$ cat src/rtl/mvm_lanes.sv
// mvm_lanes: signed matrix-vector multiplier y = A*x with P parallel MAC lanes.
//
// A (K x K) and x (K) are streamed in over s_valid/s_ready/s_data. A start
// command computes y in K/P passes of K+3 cycles each. The K results are
// then streamed out over m_valid/m_ready/m_data/m_last, with backpressure.
//
// Ports:
//   clk, reset            rising-edge clock, asynchronous active-high reset
//   load_matrix           command: load A row-major (sampled in IDLE only)
//   load_vector           command: load x (sampled in IDLE only)
//   start                 command: compute y (sampled in IDLE only)
//   s_valid/s_ready/s_data  input element stream (signed, B bits)
//   m_valid/m_ready/m_data  output element stream (signed, OUT_W bits)
//   m_last                marks y[K-1]
//   busy                  high whenever not IDLE
//   done                  one-cycle pulse after y[K-1] is accepted
//
// Build option: define MVM_SAT_EN to saturate the accumulator-to-output
// conversion instead of wrapping.

module mvm_lanes #(
  parameter int K     = 8,
  parameter int P     = 2,
  parameter int B     = 8,
  parameter int OUT_W = 16
) (
  input  logic                    clk,
  input  logic                    reset,
  input  logic                    load_matrix,
  input  logic                    load_vector,
  input  logic                    start,
  input  logic                    s_valid,
  output logic                    s_ready,
  input  logic signed [B-1:0]     s_data,
  output logic                    m_valid,
  input  logic                    m_ready,
  output logic signed [OUT_W-1:0] m_data,
  output logic                    m_last,
  output logic                    busy,
  output logic                    done
);

  localparam int ACC_W = 2 * B + $clog2(K);
  localparam int G     = K / P;                    // passes / rows per lane
  localparam int CW    = $clog2(K);
  localparam int GW    = (G > 1) ? $clog2(G) : 1;
  localparam int LW    = (P > 1) ? $clog2(P) : 1;
  localparam int TW    = $clog2(K + 3);
  localparam int AW    = $clog2(G * K);

  localparam logic [TW-1:0] T_K    = TW'(K);
  localparam logic [TW-1:0] T_K1   = TW'(K + 1);
  localparam logic [TW-1:0] T_LAST = TW'(K + 2);

`ifdef MVM_SAT_EN
  localparam logic signed [ACC_W-1:0] SAT_MAX =
    {{(ACC_W - OUT_W + 1){1'b0}}, {(OUT_W - 1){1'b1}}};
  localparam logic signed [ACC_W-1:0] SAT_MIN =
    {{(ACC_W - OUT_W + 1){1'b1}}, {(OUT_W - 1){1'b0}}};
`endif

  function automatic logic signed [OUT_W-1:0] to_out(input logic signed [ACC_W-1:0] a);
`ifdef MVM_SAT_EN
    if (a > SAT_MAX)      return SAT_MAX[OUT_W-1:0];
    else if (a < SAT_MIN) return SAT_MIN[OUT_W-1:0];
    else                  return a[OUT_W-1:0];
`else
    return a[OUT_W-1:0];
`endif
  endfunction

  typedef enum logic [2:0] {IDLE, LOAD_A, LOAD_X, COMPUTE, OUTPUT} state_t;

  state_t state, state_nx;

  logic [CW-1:0] col_cnt;   // column during loads
  logic [LW-1:0] lane_cnt;  // row mod P during LOAD_A
  logic [GW-1:0] grp_cnt;   // row div P during LOAD_A, pass index in COMPUTE
  logic [TW-1:0] t_cnt;     // cycle within a compute pass
  logic [CW-1:0] out_idx;
  logic [CW-1:0] out_nx;

  logic beat, col_last, lane_last, grp_last, t_last;
  logic issue, prod_en, acc_clr, acc_en, wb;
  logic [AW-1:0] wr_addr, rd_addr;

  logic signed [B-1:0]     x_mem [K];
  logic signed [B-1:0]     x_rd;
  logic signed [OUT_W-1:0] y_mem [K];
  logic signed [OUT_W-1:0] lane_y [P];

  assign s_ready   = (state == LOAD_A) || (state == LOAD_X);
  assign busy      = (state != IDLE);
  assign beat      = s_valid && s_ready;
  assign col_last  = (col_cnt == CW'(K - 1));
  assign lane_last = (lane_cnt == LW'(P - 1));
  assign grp_last  = (grp_cnt == GW'(G - 1));
  assign t_last    = (t_cnt == T_LAST);
  assign out_nx    = out_idx + 1'b1;

  // Pass pipeline: issue (t<K) -> read reg -> product reg -> accumulate.
  assign issue   = (state == COMPUTE) && (t_cnt < T_K);
  assign prod_en = (state == COMPUTE) && (t_cnt != '0) && (t_cnt <= T_K);
  assign acc_clr = (state == COMPUTE) && (t_cnt == '0);
  assign acc_en  = (state == COMPUTE) && (t_cnt >= TW'(2)) && (t_cnt <= T_K1);
  assign wb      = (state == COMPUTE) && t_last;

  assign wr_addr = AW'(int'(grp_cnt) * K + int'(col_cnt));
  assign rd_addr = AW'(int'(grp_cnt) * K + int'(t_cnt));

  always_ff @(posedge clk or posedge reset) begin
    if (reset) state <= IDLE;
    else       state <= state_nx;
  end

  always_comb begin
    state_nx = state;
    case (state)
      IDLE: begin
        if (load_matrix)      state_nx = LOAD_A;
        else if (load_vector) state_nx = LOAD_X;
        else if (start)       state_nx = COMPUTE;
      end
      LOAD_A:  if (beat && col_last && lane_last && grp_last) state_nx = IDLE;
      LOAD_X:  if (beat && col_last) state_nx = IDLE;
      COMPUTE: if (t_last && grp_last) state_nx = OUTPUT;
      OUTPUT:  if (m_valid && m_ready && m_last) state_nx = IDLE;
      default: state_nx = IDLE;
    endcase
  end

  always_ff @(posedge clk or posedge reset) begin
    if (reset) begin
      col_cnt  <= '0;
      lane_cnt <= '0;
      grp_cnt  <= '0;
      t_cnt    <= '0;
    end else begin
      case (state)
        LOAD_A: begin
          if (beat) begin
            col_cnt <= col_last ? '0 : col_cnt + 1'b1;
            if (col_last) begin
              lane_cnt <= lane_last ? '0 : lane_cnt + 1'b1;
              if (lane_last) grp_cnt <= grp_cnt + 1'b1;
            end
          end
        end
        LOAD_X: if (beat) col_cnt <= col_cnt + 1'b1;
        COMPUTE: begin
          t_cnt <= t_last ? '0 : t_cnt + 1'b1;
          if (t_last) grp_cnt <= grp_cnt + 1'b1;
        end
        OUTPUT: ;
        default: begin
          col_cnt  <= '0;
          lane_cnt <= '0;
          grp_cnt  <= '0;
          t_cnt    <= '0;
        end
      endcase
    end
  end

  // Storage and datapath registers are intentionally not reset.
  always_ff @(posedge clk) begin
    if ((state == LOAD_X) && beat) x_mem[col_cnt] <= s_data;
    if (issue) x_rd <= x_mem[t_cnt[CW-1:0]];
  end

  for (genvar l = 0; l < P; l++) begin : g_lane
    logic signed [B-1:0]     a_mem [G * K];  // rows l, l+P, l+2P, ...
    logic signed [B-1:0]     a_rd;
    logic signed [2*B-1:0]   prod;
    logic signed [ACC_W-1:0] acc;

    always_ff @(posedge clk) begin
      if ((state == LOAD_A) && beat && (lane_cnt == LW'(l))) a_mem[wr_addr] <= s_data;
      if (issue)   a_rd <= a_mem[rd_addr];
      if (prod_en) prod <= a_rd * x_rd;
      if (acc_clr)     acc <= '0;
      else if (acc_en) acc <= acc + {{(ACC_W - 2 * B){prod[2*B-1]}}, prod};
    end

    assign lane_y[l] = to_out(acc);
  end

  always_ff @(posedge clk) begin
    if (wb) begin
      for (int unsigned l = 0; l < P; l++) begin
        y_mem[CW'(int'(grp_cnt) * P + int'(l))] <= lane_y[l];
      end
    end
  end

  // The output register is primed one cycle after entering OUTPUT; after
  // that each accepted beat is immediately replaced by the next element.
  always_ff @(posedge clk or posedge reset) begin
    if (reset) begin
      m_valid <= 1'b0;
      m_last  <= 1'b0;
      m_data  <= '0;
      done    <= 1'b0;
      out_idx <= '0;
    end else begin
      done <= 1'b0;
      if (state == IDLE) begin
        out_idx <= '0;
      end else if (state == OUTPUT) begin
        if (!m_valid) begin
          m_valid <= 1'b1;
          m_data  <= y_mem[out_idx];
          m_last  <= (out_idx == CW'(K - 1));
        end else if (m_ready) begin
          if (m_last) begin
            m_valid <= 1'b0;
            m_last  <= 1'b0;
            done    <= 1'b1;
          end else begin
            out_idx <= out_nx;
            m_data  <= y_mem[out_nx];
            m_last  <= (out_nx == CW'(K - 1));
          end
        end
      end
    end
  end

endmodule

$ cat config.mk
export PLATFORM = ihp-sg13g2
export DESIGN_NAME = mvm_lanes
export DESIGN_NICKNAME = d
export VERILOG_FILES = /design/src/rtl/mvm_lanes.sv
export SDC_FILE = /design/constraint.sdc
export NUM_CORES = 1
export LEC_CHECK = 0
export BUFFER_PORTS_ARGS = -buffer_cell sg13g2_buf_2
export CELL_PAD_IN_SITES_DETAIL_PLACEMENT = 2
export CELL_PAD_IN_SITES_GLOBAL_PLACEMENT = 2
export CORE_MARGIN = 18
export CORE_UTILIZATION = 47
export CTS_CLUSTER_DIAMETER = 40
export DETAILED_ROUTE_END_ITERATION = 12
export GPL_TIMING_DRIVEN = 1
export PLACE_DENSITY = 0.88
export SYNTH_ARGS = -nofsm -noshare
export SYNTH_HDL_FRONTEND = slang
export SYNTH_SLANG_ARGS = --single-unit
$ cat constraint.sdc
create_clock -name clk -period 4.2 [get_ports clk]
set_clock_uncertainty 0.2 [all_clocks]
set_input_delay 0.63 -clock clk [delete_from_list [all_inputs] [get_ports clk]]
set_output_delay 0.63 -clock clk [all_outputs]
set_load 0.005 [all_outputs]
==> results.cfg <==
[status]
status = complete, but fails checks
violations = fanout limit

[synth]
yosysSeqAreaShare_pct = 48.59
ys_ff_latch = 827
yosys_warnings = 1
syn_inst = 3996
syn-cell-area_um2 = 83380
yosysUniqueCellTypes = 40
syn_area_per_cell_um2 = 20.87
dominantRegCellSynth = dfrbpq_1

[placement]
portBuffers = 35
dp_hpwl_mm = 129.6
place_ws_ns = 0.2234
finalWeightedCongestion = 0.4492
dpl_cell_area_um2 = 87880

[cts]
path_clk_slew_ns = 0.02
cts.sinks = 827
cts_root_buf = buf_16
htree_levels = 5
cts_hold_buf = 0
cts_tree = done
cts-buffers-inserted = 220
clockBufferDepth = 4
clock_latency_ns = 0.45

[min_path]
holdCritStartpoint = g_lane[0].prod[9]
whs_endpoint = g_lane[0].prod[9]
hold_depth = 2
hp-class = reg -> reg

[floorplan]
ios = 36
die_w_um = 457.2
design.core.area_um2 = 176600
rows = 111
die_y_um = 457.2
nWellTaps = 0
dieArea_um2 = 209000
start_util_pct = 47.21

[sta]
whs_ns = 0.09223
slew_violations = 0
rsz0062_at_grt = yes
worstMarginPinSlew_ns = 0.9399
hold_viol = 0
fin_crit_ns = 3.939
fmax_mhz = 253.8
fin_ws_ns = 0.2606
setup_viol = 0
post-route-period-util_pct = 93.80
slew_headroom_pct = 62.51
drv_fanout = 1

[detailed_routing]
dr.pass1.iters = 5
vias = 35189
routed_via_density = 6.976
wl_per_cell_um = 44.58
drt-total-wl_mm = 224.9
drcViolationCount = 0
final_antenna_net_count = 0
first_iter_violations = 2331

[critical_path]
r2r_cells = 22
r2r-end = g_lane[0].prod[14]
worst_setup_path_start_kind = flip-flop
crit_path_max_fanout = 8
crit_type = reg -> reg
timing.rr.start = x_rd[2]
crit_arrival_ns = 4.06
worst-r2r-setup-slack_ns = 0.26
worstPathRequired_ns = 4.32
end_kind = flip-flop

[global_route]
grt_max_degree = 17
overflow = 0
antenna_found_initial = 0
grt_pass1_wl_mm = 328.8
gr-usage-all-layers_pct = 13.67
grt_pass1_vias = 37251

[power_and_ir_drop]
irDropWorstVdd_v = 0.01845
p_int_mw = 25.21
pwr_density_cell_nw_per_um2 = 350.9
swShare_pct = 28.19
power.switching_mw = 9.899
leakage_nw = 5478
p_clk_share_pct = 35.6
combPwrFrac_pct = 28.7
p_seq_share_pct = 35.7

[final_layout]
antenna_cells = 0
nets = 4923
finalInstanceArea_um2 = 100100
mostFrequentLayoutCell = dfrbpq_1
final_cell_mix = 827 x dfrbpq_1, 792 x tiehi, 743 x mux2_1
drive_gt1_share_pct = 7.653
syn_to_final_growth_pct = 20.01

[job]
cap_violations = 0
## power groups by stage
| stage | Combinational [mW] | Clock, mW | Sequential (mW) |
|---|---|---|---|
| 5_1_grt | 10.8 | 12.8 | 12.6 |
| 3_5_place_dp | 9.37 | 0 | 12.5 |
| 6_report | 10.1 | 12.5 | 12.5 |
| 2_1_floorplan | 8.01 | 0 | 12.2 |
| 4_1_cts | 9.85 | 12.5 | 12.5 |
| 3_3_place_gp | 9.08 | 0 | 12.5 |
## final cells by class
cell class | count | area [µm²]
multi-input combinational | 2613 | 38480
tie | 792 | 5748
clock buffer | 265 | 11410
timing repair buffer | 381 | 2845
fill | 9455 | 76550
clock inverter | 93 | 671.3
inverter | 73 | 404.6
sequential | 827 | 40510
## metal layers
layer,track usage [%],vias to the layer above,routed length (µm)
Metal1,-,16053,-
Metal2,37.73,18032,131200
Metal3,18.33,1092,84340
Metal4,0.6189,12,9270
Metal5,0,-,94
## cell families (layout without fill, tap and decap cells)
family          Yosys count  count (layout)  synth area share (%)
mux                     984             984                 27.18
buf+inv                 555             812                 5.281
other cells               1             792              0.008704
xor+xnor                273             273                 4.752
simple gates            891             891                 8.730
compound gates          465             465                 5.459
flops                   827             827                 48.59
## Yosys cell counts (5+ instances only)
library cell	count	area, µm²
o21ai_1	232	2105
nand2b_1	37	335.7
xor2_1	74	1074
mux4_1	241	9183
a21oi_1	125	1134
a22oi_1	53	575.0
nor4_1	9	97.98
nor2_1	237	1720
nand2_2	5	54.43
nor2b_1	51	462.7
a221oi_1	17	246.8
dfrbpq_1	827	40510
or3_1	8	101.6
and4_1	5	72.58
mux2_1	743	13480
buf_8	19	448.2
nand2_1	330	2395
nor3_1	41	372.0
buf_4	11	159.7
nand4_1	19	206.8
inv_1	71	386.5
a21oi_2	5	72.58
xnor2_1	199	2889
nand3b_1	13	165.1
nand3_1	42	381.0
and2_1	50	453.6
buf_2	19	172.4
a21o_1	33	419.1
and3_1	6	76.20
buf_1	431	3128
or2_1	31	281.2
## flip-flops by register name, indices dropped and copies added, names as in the netlist, 2 cells and up
signal / cells
out_idx: 3
g_lane.acc: 32
x_rd: 8
g_lane.prod: 32
g_lane.a_mem: 512
x_mem: 64
y_mem: 128
m_data: 16
g_lane.a_rd: 16
t_cnt: 4
grp_cnt: 2
col_cnt: 3
state: 3
## what timing repair did
item                                   CTS  global route
setup endpoints to repair                0             8
setup buffers                            0            11
endpoints found under the hold margin    0             0
gates resized for setup                  0             6
## through the flow
stage	power [mW]	setup TNS, ns	std cells	utilization, %
floorplan	20.22	0	4787	-
finish	35.11	0	5044	56.66
detailed placement	21.90	0	4675	49.76
CTS	34.83	0	5033	56.60
global route	36.29	-0.06986	5044	56.66
global placement	21.56	0	4675	49.76
## critical path, cell delays in order, from the launching register on
cell and delay [ns]:
dfrbpq_1 0.26, buf_1 0.22, a22oi_1 0.12, o21ai_1 0.36, nand3_1 0.18, and4_1 0.16
mux2_1 0.15, nor2_1 0.09, xor2_1 0.28, nand2_2 0.18, and4_1 0.12, a221oi_1 0.19
nand2_2 0.19, buf_1 0.11, nand2_1 0.04, o21ai_1 0.06, a221oi_1 0.18, buf_2 0.17
o21ai_1 0.08, a22oi_1 0.19, nand2b_1 0.12, nand4_1 0.11, nand3_1 0.07
## worst max-delay path by stage
| stage | start | endpoint | slack [ns] | cells after the start |
|---|---|---|---|---|
| 2_1_floorplan | x_rd[4] | g_lane[0].prod[14] | 1.05 | 25 |
| 3_3_place_gp | x_rd[2] | g_lane[0].prod[14] | 0.36 | 21 |
| 3_5_place_dp | x_rd[2] | g_lane[0].prod[14] | 0.22 | 21 |
| 4_1_cts | x_rd[3] | g_lane[0].prod[14] | 0.17 | 21 |
| 5_1_grt | x_rd[2] | g_lane[0].prod[14] | -0.05 | 21 |
| 6_report | x_rd[2] | g_lane[0].prod[14] | 0.26 | 22 |
Note: power is estimated with default switching activity, not from simulation.
